File: src/rtl/libc_hdl_pkg.sv
// Shared defaults and FSM encodings for the libc-style memory engines (memcmp, memcpy).
package libc_hdl_pkg;

  localparam int LIBC_DATA_WIDTH = 8;
  localparam int LIBC_ADDR_WIDTH = 8;

  typedef enum logic [2:0] {
    CMP_IDLE = 3'd0,
    CMP_RD_A = 3'd1,
    CMP_RD_B = 3'd2,
    CMP_CMP  = 3'd3,
    CMP_FIN  = 3'd4
  } memcmp_state_t;

endpackage

File: src/rtl/memcmp_engine.sv
// Byte-wise memcmp over a single-port RAM with registered read; 3 cycles per byte,
// done one cycle after the deciding compare. start is ignored unless idle.
module memcmp_engine
  import libc_hdl_pkg::*;
#(
  parameter int DATA_WIDTH = LIBC_DATA_WIDTH,
  parameter int ADDR_WIDTH = LIBC_ADDR_WIDTH
) (
  input  logic                         clk,
  input  logic                         rst_n,
  input  logic                         start,
  input  logic        [ADDR_WIDTH-1:0] s1,
  input  logic        [ADDR_WIDTH-1:0] s2,
  input  logic        [7:0]            num,
  output logic                         busy,
  output logic                         done,
  output logic signed [DATA_WIDTH:0]   result,
  output logic        [7:0]            mismatch_idx,
  output logic                         mem_oe,
  output logic                         mem_we,
  output logic        [ADDR_WIDTH-1:0] mem_addr,
  input  logic        [DATA_WIDTH-1:0] mem_rd_q
);

  memcmp_state_t         state, state_nxt;
  logic [ADDR_WIDTH-1:0] a_base, b_base;
  logic [7:0]            num_r;
  logic [7:0]            idx;
  logic [DATA_WIDTH-1:0] byte_a;
  logic [DATA_WIDTH:0]   diff;
  logic                  is_diff;
  logic                  is_last;

  // Zero-extended subtraction yields the signed A-B difference directly.
  assign diff    = {1'b0, byte_a} - {1'b0, mem_rd_q};
  assign is_diff = (byte_a != mem_rd_q);
  assign is_last = (idx == num_r - 8'd1);
  assign mem_we  = 1'b0;

  always_comb begin
    state_nxt = state;
    busy      = 1'b0;
    done      = 1'b0;
    mem_oe    = 1'b0;
    mem_addr  = '0;
    case (state)
      CMP_IDLE: begin
        if (start) state_nxt = (num == 8'd0) ? CMP_FIN : CMP_RD_A;
      end
      CMP_RD_A: begin
        busy      = 1'b1;
        mem_oe    = 1'b1;
        mem_addr  = a_base + ADDR_WIDTH'(idx);
        state_nxt = CMP_RD_B;
      end
      CMP_RD_B: begin
        busy      = 1'b1;
        mem_oe    = 1'b1;
        mem_addr  = b_base + ADDR_WIDTH'(idx);
        state_nxt = CMP_CMP;
      end
      CMP_CMP: begin
        busy      = 1'b1;
        state_nxt = (is_diff || is_last) ? CMP_FIN : CMP_RD_A;
      end
      CMP_FIN: begin
        done      = 1'b1;
        state_nxt = CMP_IDLE;
      end
      default: state_nxt = CMP_IDLE;
    endcase
  end

  always_ff @(posedge clk or negedge rst_n) begin
    if (!rst_n) begin
      state        <= CMP_IDLE;
      a_base       <= '0;
      b_base       <= '0;
      num_r        <= '0;
      idx          <= '0;
      byte_a       <= '0;
      result       <= '0;
      mismatch_idx <= '0;
    end else begin
      state <= state_nxt;
      case (state)
        CMP_IDLE: begin
          if (start) begin
            a_base <= s1;
            b_base <= s2;
            num_r  <= num;
            idx    <= '0;
            if (num == 8'd0) begin
              result       <= '0;
              mismatch_idx <= '0;
            end
          end
        end
        // Read data of the A access lands while the B address is on the bus.
        CMP_RD_B: byte_a <= mem_rd_q;
        CMP_CMP: begin
          if (is_diff) begin
            result       <= $signed(diff);
            mismatch_idx <= idx;
          end else if (is_last) begin
            result       <= '0;
            mismatch_idx <= num_r;
          end else begin
            idx <= idx + 8'd1;
          end
        end
        default: ;
      endcase
    end
  end

endmodule

File: config.mk
export PLATFORM = asap7
export DESIGN_NAME = memcmp_engine
export DESIGN_NICKNAME = d
export VERILOG_FILES = /design/src/rtl/libc_hdl_pkg.sv /design/src/rtl/memcmp_engine.sv
export SDC_FILE = /design/constraint.sdc
export NUM_CORES = 1
export LEC_CHECK = 0
export CAP_MARGIN = 20
export CORE_MARGIN = 1.5
export CORE_UTILIZATION = 65
export CORNER = TC
export CTS_CLUSTER_DIAMETER = 50
export DETAILED_ROUTE_END_ITERATION = 16
export DONT_BUFFER_PORTS = 1
export PLACE_DENSITY = 0.91
export SYNTH_ARGS = -nofsm -noshare
export SYNTH_HDL_FRONTEND = slang
export SYNTH_SLANG_ARGS = --single-unit
export TNS_END_PERCENT = 1
File: constraint.sdc
# times in ps, capacitances in fF
create_clock -name clk -period 1020 [get_ports clk]
set_clock_uncertainty 5 [all_clocks]
set_input_delay 0 -clock clk [delete_from_list [all_inputs] [get_ports clk]]
set_output_delay 0 -clock clk [all_outputs]
set_load 2 [all_outputs]
; Yosys cells after proc, flatten, opt, wreduce, memory -nomap -nowiden
; Cells that the tools add are included.
[word_totals]
wordCells = 55
output_inout_bits = 29
ff_bits = 60
inputBits = 35
[classes]
muxes = 22
n_reduce_logical = 9
eq_ne = 11
addsub = 5
[op_table]
columns = op, count
row1 = 8-bit 2-to-1 mux, 7
row2 = 8-bit case mux with 2 select lines, 3
row3 = 9-bit 2-to-1 mux, 4
row4 = 9-bit case mux with 2 select lines, 1
row5 = 8-bit adder, 2
row6 = 3-bit case mux with 4 select lines, 1
row7 = 3-bit 2-to-1 mux, 3
row8 = 8-bit by 8-bit subtractor with 9-bit output, 1
row9 = "8-bit by 1-bit adder with 8-bit output, second input constant", 1
row10 = 8-bit == test, 1
row11 = 8-bit zero test, 1
row12 = "2-bit != test, second input constant", 4
row13 = 8-bit != test, 1
row14 = 4-bit AND reduction, 2
row15 = "8-bit by 1-bit subtractor with 8-bit output, second input constant", 1
row16 = "3-bit by 2-bit == test with 1-bit output, second input constant", 2
row17 = "3-bit by 1-bit == test with 1-bit output, second input constant", 1
row18 = "3-bit == test, second input constant", 1
row19 = 3-bit zero test, 1
row20 = 1-bit 2-to-1 mux, 3
row21 = "3-bit != test, second input constant", 1
row22 = 3-bit OR reduction, 1
row23 = 2-bit AND reduction, 1
row24 = 2-bit nonzero test, 1
row25 = 2 further kinds, 2

; Longest topological paths before layout
; Gate-level depths: netlist of the first run.
[depth]
word_depth = 5
depth_mapped = 10
depth_no_buf = 8

; Worst setup path before layout of the first run
; OpenSTA, ideal clock, no wires.
[synth_timing]
kind = flip-flop to flip-flop
startpoint = register byte_a[1]
endpoint = register mismatch_idx[4]
required_ps = 1006.6
path_slack_ps = 673.5
path_stages_with_launch = 10
n_path_buf = 1
setup_ps = 8.4
t_arrival_ps = 333.2
period_less_slack_ps = 346.5
path_cell_list = DFFASRHQNx1 -> XNOR2x2 -> OR4x1 -> OR2x2 -> AO32x1 -> AOI21x1 -> INVx3 -> BUFx12f -> AND4x1 -> AO21x2
[synth_between]
elab_chain_len = 3
word_cells_on_any_way = 5
cone_classes = eq/ne: 2 / mux: 2 / reduce/logical: 1
[synth_rtl]
columns = item, line_no
row1 = from (decl), memcmp_engine.sv:29  ; logic [DATA_WIDTH-1:0] byte_a;
row2 = from (signal assigned), memcmp_engine.sv:100  ; CMP_RD_B: byte_a <= mem_rd_q;
row3 = 8-bit != test *, memcmp_engine.sv:36  ; assign is_diff = (byte_a != mem_rd_q);
row4 = 3-bit != test (no source line) or 8-bit 2-to-1 mux (tied branches), --
row5 = 4-bit AND reduction (no source line) or 8-bit case mux with 2 select lines (tied branches), --
row6 = to (signal assigned), memcmp_engine.sv:104  ; mismatch_idx <= idx;
row7 = to (signal assigned), memcmp_engine.sv:107  ; mismatch_idx <= num_r;
row8 = to (decl), memcmp_engine.sv:18  ; output logic [7:0] mismatch_idx,
; Every way passes the cells marked *; elsewhere a longest branch is shown, timed or not.
; A chain may end at the register's enable or synchronous reset.

; Worst setup path in the final report of the first run
[layout_timing]
startpoint = register state[2]
endpoint = output mem_addr[7]
[layout_between]
elab_chain_len = 2
word_cells_on_any_way = 3
cone_classes = eq/ne: 2 / mux: 1
[layout_rtl]
columns = item, line_no
row1 = from (decl), memcmp_engine.sv:25  ; memcmp_state_t state, state_nxt;
row2 = from (signal assigned), memcmp_engine.sv:85  ; state <= state_nxt;
row3 = 3-bit by 2-bit == test with 1-bit output or 3-bit by 1-bit == test with 1-bit output (tied branches), memcmp_engine.sv:46  ; case (state)
row4 = 8-bit case mux with 2 select lines *, memcmp_engine.sv:46
row5 = to (decl), memcmp_engine.sv:21  ; output logic [ADDR_WIDTH-1:0] mem_addr,
; Marked as above.

==> results.tsv, run 1 <==
stage	metric	value	unit
layout	multiInputGateArea	35.3	um2
logic_synthesis	netlist_area	62.8	um2
timing	relSlewSlack	0.413	
routing	drc_errors	0	
floorplan	core_region_area	92.4	um2
logic_synthesis	synth-async-reset-ratio	1.00	
timing	final_max_slew_viol_count	0	
logic_synthesis	ys_ff_latch	60	
worst_hold_path	holdPathStages	5	
layout	drive_gt1_frac	0.399	
placed_design	dp.cells	562	
grt	grt.overflow.total	0	
floorplan	fp.dieH	12.8	um
worst_hold_path	min_path_type	in2reg	
placed_design	place_area	64.9	um2
clocking	cts.path.max_buffers	2	
routing	ant_nets	0	
layout	n_antenna_cell	0	
layout	fin_cells	732	
routing	via_per_inst	8.23	
timing	setup_total_negative_slack	0	ps
routing	drtIter0Drc	223	
logic_synthesis	avgSynthCellArea	0.136	um2
logic_synthesis	yosys.area.top_type	DFFASRHQNx1	
logic_synthesis	ys_seq_area_frac	0.362	
floorplan	start_util	0.680	
grt	grt_max_degree	61	
critical_path	critPathCaptureType	output port	
critical_path	crit_fanout	18	
routing	wire_per_inst	2.75	um
power_and_ir_drop	p_per_area	6640	nW/um2
floorplan	die_area	165	um2
logic_synthesis	ys_warn_count	1	
timing	worst_slew_pin_slew	188	ps
logic_synthesis	syn_inst	463	
critical_path	critical-path-max-stage-delay	123	ps
routing	route.m4.wl	360	um
critical_path	reg2reg_to	idx[6]$_DFFE_PN0P_	
logic_synthesis	ys.flop_type	DFFASRHQNx1	
critical_path	cp_data_arrival_time	543	ps
critical_path	worstSetupStartpointType	flop	
timing	setup_viol	0	
status	status	complete, but fails checks	
clocking	cts.sink_count	60	
floorplan	die_width	12.8	um
grt	grt_pass1_wl	2570	um
run	drv_cap	0	
layout	regArea	22.7	um2
timing	min_period_over_period	0.537	
critical_path	crit_path_cell_trace	INVx1 -> OR3x1 -> AO21x1 -> MAJx2 -> OA211x2 -> OR3x1 -> AOI21x1	
worst_hold_path	hold_start	num[6]	
routing	dr_wl_m3	992	um
placed_design	gp_congestion	0.598	
grt	grt_pass1_vias	4918	
critical_path	cp_data_required_time	1015	ps
placed_design	dpl.hpwl	954	um
critical_path	path_class	reg2out	
layout	fillCellCount	287	
logic_synthesis	synth_top_area_frac	0.362	
worst_hold_path	holdPathEnd	result[1]$_DFFE_PN0P_	
routing	drt-m2-wl	529	um
critical_path	rr_startpoint	state[0]$_DFFE_PN0P_	
logic_synthesis	synth_area_leaders	DFFASRHQNx1 36%, AO21x1 7.7%, NOR2x1 4.9%, XNOR2x2 4.6%, OR3x1 3.6%	
layout	fin_util	0.844	
floorplan	num_rows	35	
layout	area_growth	24.0	%
timing	rsz0062_at_grt	false	
routing	drt-pass1-iter-count	4	
placed_design	port_buffers	0	
routing	vias	6022	
logic_synthesis	ys_types	42	
status	violations	negative hold slack	
clocking	clk_root_buffer_cell	BUFx2	
routing	drt_wl_total	2010	um
floorplan	pin_count	64	
power_and_ir_drop	ir_drop	2020	uV
timing	hold_ws	-1.76	ps
timing	hold_viol_final	2	
clocking	cts.clk_slew.worst_paths	38	ps
timing	post-route-min-period	548	ps
layout	fin_nets	694	
critical_path	slowest_stage	DFFASRHQNx1	
power_and_ir_drop	leakage	54.2	nW
clocking	cts_tree	built	
timing	max_freq	1.82	GHz
critical_path	reg2reg_slack	479	ps
critical_path	r2r_cells	7	
grt	grt.total_usage	0.121	
clocking	cts_max_level	3	
critical_path	cp_common_cell	OR3x1	
clocking	clk_latency	68	ps
clocking	cts_buffers	9	
layout	finalInstanceArea	77.9	um2
## placed cells by master (no fill, tap or decap), types with 4 or more instances in the layout
master	synthesis	routed
AO21x1	55	55
XOR2x2	6	6
INVx1	47	47
AND3x1	20	20
OA31x2	6	6
DFFASRHQNx1	60	60
OR2x2	9	9
AOI21x1	7	7
OA211x2	6	6
AND5x1	6	6
AND2x2	22	22
OR3x1	26	26
NAND2x1	16	16
OR4x1	10	10
XNOR2x2	18	18
BUFx8	0	4
NOR2x1	35	35
AND4x1	12	12
BUFx2	22	162
AO22x1	10	10
OAI21x1	12	12
TIEHIx1	1	60
OA21x2	8	8
MAJx2	12	12
## layout make-up
| class | count | share of cell area |
|---|---|---|
| multi-input cells | 323 | 0.453 |
| flip-flops and latches | 60 | 0.292 |
| repair buffers | 154 | 0.147 |
| tie cells | 61 | 0.0342 |
| inverters | 48 | 0.0273 |
| well taps | 70 | 0.0262 |
| clock buffers | 14 | 0.0191 |
| clock inverters | 2 | 0.00206 |
## cell families (layout without fill, tap and decap cells)
| group | count (synthesis) | count (layout) | share of synthesized area |
|---|---|---|---|
| simple gates | 160 | 160 | 0.235 |
| flops | 60 | 60 | 0.362 |
| xor+xnor | 27 | 27 | 0.0696 |
| other cells | 2 | 61 | 0.00139 |
| buf+inv | 78 | 218 | 0.0752 |
| compound gates | 122 | 122 | 0.226 |
| fa+ha+maj | 14 | 14 | 0.0316 |
## how the worst max path moves through the flow
stage	end	from	slack (ps)
after floorplan	mismatch_idx[4]$_DFFE_PN0P_	byte_a[1]$_DFFE_PN0P_	673
after global placement	idx[6]$_DFFE_PN0P_	state[0]$_DFFE_PN0P_	525
after detailed placement	idx[6]$_DFFE_PN0P_	state[0]$_DFFE_PN0P_	515
after CTS	mem_addr[7]	state[2]$_DFFE_PN0P_	507
after global routing	mem_addr[7]	state[2]$_DFFE_PN0P_	469
final	mem_addr[7]	state[2]$_DFFE_PN0P_	472
## cell usage after synthesis, types with 3 or more instances
library cell and n:
AND2x2 22, AND3x1 20, AND4x1 12, AND5x1 6, AO21x1 55, AO22x1 10
AOI21x1 7, BUFx2 22, BUFx3 5, DFFASRHQNx1 60, INVx1 47, MAJx2 12
NAND2x1 16, NOR2x1 35, OA211x2 6, OA21x2 8, OA31x2 6, OAI21x1 12
OAI22x1 3, OR2x2 9, OR3x1 26, OR4x1 10, XNOR2x1 3, XNOR2x2 18
XOR2x2 6
## layer usage
metal  vias to the layer above  share of wire  track usage
M6                           0        0.00050            0
M3                         901           0.49        0.265
M2                        3050           0.26        0.250
M5                           7          0.063       0.0338
M4                         143           0.18       0.0358
M7                           -              0            0
M1                        1921              -            -
## metrics by stage
step	setup slack, ps	total power, W
after global placement	525	0.000383
after CTS	507	0.000481
after floorplan	673	0.000374
after detailed placement	515	0.000389
after global routing	469	0.000526
final	472	0.000518
## worst max-delay path: cells and delay by family, from the launching register on
family                   cells  cell delay (ps)
AO/OA/AOI/OAI                3              112
adder cells (fa/ha/maj)      1               38
flip-flops                   1              123
buffers and inverters        1               77
AND/OR/NAND/NOR              2              120
## state kept, by name (all words and copies together), names as in the netlist
signal and cells:
b_base 8, mismatch_idx 8, num_r 8, idx 8
byte_a 8, state 3, a_base 8, result 9
## timing repair
item                                   CTS  global route
endpoints found under the hold margin  107            22
hold buffers                           117            37
setup buffers                            0             0
## report_power, final
group	leakage (nW)	internal (W)	total, W	switching (W)
registers	9.68	0.0000970	0.000140	0.0000430
clock network	1.95	0.0000253	0.0000529	0.0000276
logic	42.5	0.000159	0.000325	0.000166
No activity file was read; power rests on OpenSTA's default activity.
==> inputs of run 2 (changes only) <==
CORE_UTILIZATION = 64   (was 65)
PLACE_DENSITY = 0.89   (was 0.91)
clock period = 530 ps   (was 1020 ps; I/O delays follow)
==> results.tsv, run 2 (synthesized netlist as in run 1, its figures left out) <==
stage	metric	value	unit	change
status	status	finished clean		was complete, but fails checks
floorplan	start_util	0.654		was 0.680
clocking	cts_buffers	9		unchanged
worst_hold_path	min_path_type	in2reg		unchanged
routing	via_per_inst	7.47		was 8.23
routing	ant_nets	0		unchanged
placed_design	gp_congestion	0.559		was 0.598
routing	vias	5564		was 6022
grt	grt_pass1_vias	4738		was 4918
layout	drive_gt1_frac	0.409		was 0.399
clocking	clk_latency	65	ps	was 68 ps
worst_hold_path	hold_start	mem_rd_q[6]		was num[6]
floorplan	num_rows	36		was 35
timing	relSlewSlack	0.520		was 0.413
timing	setup_total_negative_slack	0	ps	unchanged
routing	drt_wl_total	1670	um	was 2010 um
layout	n_antenna_cell	0		unchanged
critical_path	crit_fanout	16		was 18
placed_design	port_buffers	0		unchanged
timing	rsz0062_at_grt	false		unchanged
routing	drtIter0Drc	92		was 223
critical_path	critPathCaptureType	output port		unchanged
grt	grt_pass1_wl	2340	um	was 2570 um
critical_path	critical-path-max-stage-delay	111	ps	was 123 ps
routing	drc_errors	0		unchanged
critical_path	crit_path_cell_trace	INVx1 -> AND3x1 -> OA211x2 -> OA31x2 -> OA21x2 -> OR3x1 -> AND3x1		was INVx1 -> OR3x1 -> AO21x1 -> MAJx2 -> OA211x2 -> OR3x1 -> AOI21x1
floorplan	fp.dieH	12.9	um	was 12.8 um
grt	grt_max_degree	61		unchanged
critical_path	rr_startpoint	state[2]$_DFFE_PN0P_		was state[0]$_DFFE_PN0P_
critical_path	startpoint	state[1]$_DFFE_PN0P_		was state[2]$_DFFE_PN0P_
critical_path	critPathTopFamily	simple AND/OR/NAND/NOR gates		was flip-flops
clocking	cts.clk_slew.worst_paths	36	ps	was 38 ps
routing	drt-pass1-iter-count	4		unchanged
timing	post-route-min-period	517	ps	
placed_design	dpl.hpwl	953	um	was 954 um
critical_path	reg2reg_to	idx[1]$_DFFE_PN0P_		was idx[6]$_DFFE_PN0P_
floorplan	core_region_area	96.1	um2	was 92.4 um2
critical_path	cp_common_cell	AND3x1		was OR3x1
clocking	cts_setup_buffers	0		unchanged
grt	grt.overflow.total	0		unchanged
layout	fin_nets	705		was 694
critical_path	cp_data_arrival_time	512	ps	was 543 ps
clocking	cts_max_level	3		unchanged
timing	min_period_over_period	0.975		
critical_path	cp_data_required_time	525	ps	was 1015 ps
layout	largest_reg_flops	9		unchanged
critical_path	r2r_cells	7		unchanged
layout	area_growth	25.6	%	was 24.0%
layout	mostFrequentLayoutCells	168 x BUFx2, 60 x DFFASRHQNx1, 60 x TIEHIx1		was 162 x BUFx2, 60 x DFFASRHQNx1, 60 x TIEHIx1
floorplan	die_area	167	um2	was 165 um2
layout	top_register	result		unchanged
timing	hold_viol_final	0		was 2
clocking	clk_root_buffer_cell	BUFx2		unchanged
power_and_ir_drop	ir_drop	4020	uV	was 2020 uV
floorplan	die_width	12.9	um	was 12.8 um
worst_hold_path	holdPathStages	5		unchanged
layout	fillCellCount	354		was 287
run	drv_cap	0		unchanged
clocking	cts.sink_count	60		unchanged
critical_path	reg2reg_slack	62	ps	was 479 ps
layout	fin_util	0.822		was 0.844
clocking	cts_tree	built		unchanged
timing	final_max_slew_viol_count	0		unchanged
grt	grt.total_usage	0.108		was 0.121
critical_path	slowest_stage	DFFASRHQNx1		unchanged
routing	wire_per_inst	2.25	um	was 2.75 um
clocking	cts.path.max_buffers	2		unchanged
floorplan	pin_count	64		unchanged
critical_path	path_class	reg2out		unchanged
layout	final_common_cell	BUFx2		unchanged
timing	max_freq	1.94	GHz	
timing	setup_viol	0		unchanged
critical_path	worstSetupStartpointType	flop		unchanged
clocking	holdBufCountCts	119		was 117
power_and_ir_drop	p_per_area	12500	nW/um2	was 6640 nW/um2
critical_path	crit_buf_inv	1		unchanged
timing	worst_slew_pin_slew	154	ps	was 188 ps
worst_hold_path	holdPathEnd	result[7]$_DFFE_PN0P_		was result[1]$_DFFE_PN0P_
power_and_ir_drop	leakage	55.4	nW	was 54.2 nW
[run 2: worst max-delay path by stage]
stage | cells after the start | endpoint | slack [ps]
3_5_place_dp | 7 | mismatch_idx[4]$_DFFE_PN0P_ | 93
3_3_place_gp | 7 | mismatch_idx[6]$_DFFE_PN0P_ | 100
5_1_grt | 7 | mem_addr[5] | 3
4_1_cts | 7 | mem_addr[5] | 27
6_report | 7 | mem_addr[5] | 13
2_1_floorplan | 9 | mismatch_idx[4]$_DFFE_PN0P_ | 183
[run 2: per-layer routing]
| metal | part of all wire | global-route usage | wire length [um] |
|---|---|---|---|
| M3 | 0.52 | 0.225 | 873 |
| M7 | 0.0018 | 0 | 3 |
| M6 | 0 | 0 | 0 |
| M5 | 0.050 | 0.0342 | 83 |
| M4 | 0.14 | 0.0280 | 241 |
| M2 | 0.28 | 0.237 | 472 |
[run 2: where the power goes]
part / internal [W] / switching [W]
clock: 0.0000499 / 0.0000552
sequential: 0.000187 / 0.0000715
combinational: 0.000313 / 0.000307
total: 0.000549 / 0.000434
[run 2: final cells by class]
type,instances,area [um2],area share
timing repair buffer,165,12.3,0.156
multi-input combinational,323,35.3,0.447
clock inverter,3,0.292,0.00369
clock buffer,13,1.44,0.0183
tap,72,2.10,0.0266
sequential,60,22.7,0.288
tie,61,2.67,0.0338
inverter,48,2.13,0.0270
[run 2: per-stage QoR]
step	total power, W	instance area [um2]	hold slack [ps]	setup slack (ps)	std cells
after CTS	0.000934	75.9	-38.9	27.0	703
after floorplan	0.000719	65.4	-26.2	183	522
after global placement	0.000742	65.3	-24.6	100	568
after detailed placement	0.000752	65.3	-24.9	92.7	568
after global routing	0.00101	78.9	0.194	3.06	745
final	0.000983	78.9	1.12	13.5	745
[run 2: worst register-to-register path, delay by kind of cell (launching register included)]
kind                   cells  stage delay (ps)
AND/OR/NAND/NOR            4              213
AO/OA/AOI/OAI              2               61
flip-flops                 1              125
buffers and inverters      1               63
==> inputs of run 3 (changes only) <==
CORE_UTILIZATION = 65   (was 64)
PLACE_DENSITY = 0.91   (was 0.89)
clock period = 660 ps   (was 530 ps; I/O delays follow)
==> results.tsv, run 3 (synthesized netlist as in run 1, its figures left out) <==
stage	metric	value	unit	change
grt	grt.overflow.total	0		unchanged
run	drv_cap	0		unchanged
routing	vias	6087		was 5564
critical_path	reg2reg_to	idx[6]$_DFFE_PN0P_		was idx[1]$_DFFE_PN0P_
layout	final_common_cell	BUFx2		unchanged
timing	worst_slew_pin_slew	182	ps	was 154 ps
routing	drt-pass1-iter-count	4		unchanged
critical_path	path_class	reg2reg		was reg2out
grt	grt_pass1_vias	4858		was 4738
clocking	cts_tree	built		unchanged
power_and_ir_drop	swShare	0.456		was 0.441
placed_design	gp_congestion	0.605		was 0.559
layout	mostFrequentLayoutCells	163 x BUFx2, 60 x DFFASRHQNx1, 60 x TIEHIx1		was 168 x BUFx2, 60 x DFFASRHQNx1, 60 x TIEHIx1
clocking	cts_buffers	9		unchanged
critical_path	critPathCaptureType	flop		was output port
layout	drive_gt1_frac	0.398		was 0.409
timing	rsz0062_at_grt	false		unchanged
grt	grt.total_usage	0.119		was 0.108
floorplan	num_rows	35		was 36
routing	wire_per_inst	2.76	um	was 2.25 um
floorplan	pin_count	64		unchanged
routing	drt-m2-wl	501	um	was 472 um
layout	regArea	22.7	um2	unchanged
routing	drc_errors	0		unchanged
power_and_ir_drop	pwr-share-clk	0.100		was 0.107
power_and_ir_drop	leakage	54.0	nW	was 55.4 nW
critical_path	rr_startpoint	state[0]$_DFFE_PN0P_		was state[2]$_DFFE_PN0P_
timing	hold_ws	0.449	ps	was 1.12 ps
power_and_ir_drop	p_per_area	10300	nW/um2	was 12500 nW/um2
critical_path	cp_data_required_time	717	ps	was 525 ps
routing	route.m4.wl	385	um	was 241 um
routing	ant_nets	0		unchanged
clocking	cts.path.max_buffers	2		unchanged
placed_design	dpl.hpwl	948	um	was 953 um
status	status	finished clean		unchanged
timing	min_period_over_period	0.820		
grt	grt_use_m4	0.0319		was 0.0280
power_and_ir_drop	combPwrFrac	0.630		about the same
floorplan	fp.dieH	12.8	um	was 12.9 um
critical_path	crit_fanout	38		was 16
clocking	holdBufCountCts	118		was 119
clocking	cts_setup_buffers	0		unchanged
clocking	cts_max_level	3		unchanged
power_and_ir_drop	p_switching	0.000365	W	was 0.000434 W
placed_design	post-place-ws	156	ps	was 92.7 ps
timing	max_freq	1.85	GHz	
layout	multiInputGateArea	35.3	um2	unchanged
grt	grt_max_degree	61		unchanged
timing	setup_viol	0		unchanged
layout	area_growth	23.9	%	was 25.6%
layout	largest_reg_flops	9		unchanged
routing	drtIter0Drc	165		was 92
floorplan	die_area	165	um2	was 167 um2
grt	grt_util_m2	0.249		was 0.237
timing	final_max_slew_viol_count	0		unchanged
routing	dr_wl_m3	993	um	was 873 um
timing	relSlewSlack	0.432		was 0.520
clocking	clk_root_buffer_cell	BUFx2		unchanged
clocking	cts.clk_slew.worst_paths	35	ps	was 36 ps
power_and_ir_drop	ir_drop	3990	uV	was 4020 uV
floorplan	start_util	0.680		was 0.654
placed_design	port_buffers	0		unchanged
power_and_ir_drop	p_total	0.000799	W	was 0.000983 W
floorplan	core_region_area	92.4	um2	was 96.1 um2
floorplan	die_width	12.8	um	was 12.9 um
timing	setup_total_negative_slack	0	ps	unchanged
critical_path	worstSetupStartpointType	flop		unchanged
routing	via_per_inst	8.33		was 7.47
timing	hold_viol_final	0		unchanged
critical_path	reg2reg_slack	119	ps	was 62 ps
clocking	clk_latency	65	ps	about the same
grt	busiest_layer	M3		was M2
power_and_ir_drop	seq_power_share	0.270		was 0.263
clocking	cts.sink_count	60		unchanged
layout	top_register	result		unchanged
layout	fin_cells	731		was 745
grt	grt_util_m3	0.251		was 0.225
power_and_ir_drop	p_int	0.000434	W	was 0.000549 W
layout	n_antenna_cell	0		unchanged
timing	setup_ws	119	ps	was 13.5 ps
layout	fillCellCount	278		was 354
timing	post-route-min-period	541	ps	
routing	drt_wl_total	2020	um	was 1670 um
layout	fin_nets	694		was 705
critical_path	cp_data_arrival_time	598	ps	was 512 ps
placed_design	dp.cells	562		was 568
grt	grt_pass1_wl	2510	um	was 2340 um
worst_hold_path	min_path_type	in2async		was in2reg
critical_path	r2r_cells	7		unchanged
==> run 3: cell count changes in the layout (fill, tap and decap cells not counted), sizes merged <==
cell	change
INV	-3
BUF	-9
==> run 3: worst max-delay path by stage <==
stage / startpoint / to / slack, ps / cells past startpoint
after floorplan: byte_a[1]$_DFFE_PN0P_ / mismatch_idx[4]$_DFFE_PN0P_ / 313 / 9
after global placement: state[0]$_DFFE_PN0P_ / idx[6]$_DFFE_PN0P_ / 164 / 7
after detailed placement: state[0]$_DFFE_PN0P_ / idx[6]$_DFFE_PN0P_ / 156 / 7
after CTS: state[0]$_DFFE_PN0P_ / idx[6]$_DFFE_PN0P_ / 148 / 7
after global routing: state[0]$_DFFE_PN0P_ / idx[6]$_DFFE_PN0P_ / 111 / 7
final: state[0]$_DFFE_PN0P_ / idx[6]$_DFFE_PN0P_ / 119 / 7
==> run 3: layer usage <==
| metal | up-vias | part of all wire |
|---|---|---|
| M3 | 949 | 0.49 |
| M7 | - | 0.0015 |
| M6 | 8 | 0.0020 |
| M4 | 149 | 0.19 |
| M1 | 1920 | - |
| M5 | 15 | 0.063 |
| M2 | 3046 | 0.25 |
==> run 3: metrics by stage <==
| stage | util | instance area (um2) |
|---|---|---|
| global route | 0.843 | 77.8 |
| global placement | 0.702 | 64.9 |
| finish | 0.843 | 77.8 |
| CTS | 0.814 | 75.2 |
| detailed placement | 0.702 | 64.9 |
| floorplan | - | 65.4 |
==> run 3: worst max-delay path: stages (launching register included) <==
cell and delay [ps]:
DFFASRHQNx1 124, AND3x1 76, AND2x2 106, INVx1 84, AND2x2 56, AO21x1 27, OR3x1 29, AO22x1 27
==> run 3: power groups by stage <==
stage / Sequential, W / Combinational, W / Clock [W]
floorplan: 0.000188 / 0.000389 / 0
global placement: 0.000209 / 0.000384 / 0
detailed placement: 0.000211 / 0.000390 / 0
CTS: 0.000208 / 0.000458 / 0.0000762
global route: 0.000217 / 0.000515 / 0.0000807
finish: 0.000216 / 0.000503 / 0.0000798
==> run 3: layout make-up <==
cell class | count | area share
sequential | 60 | 0.292
tie | 61 | 0.0343
multi-input combinational | 323 | 0.453
timing repair buffer | 154 | 0.147
clock buffer | 15 | 0.0200
tap | 70 | 0.0262
inverter | 48 | 0.0273
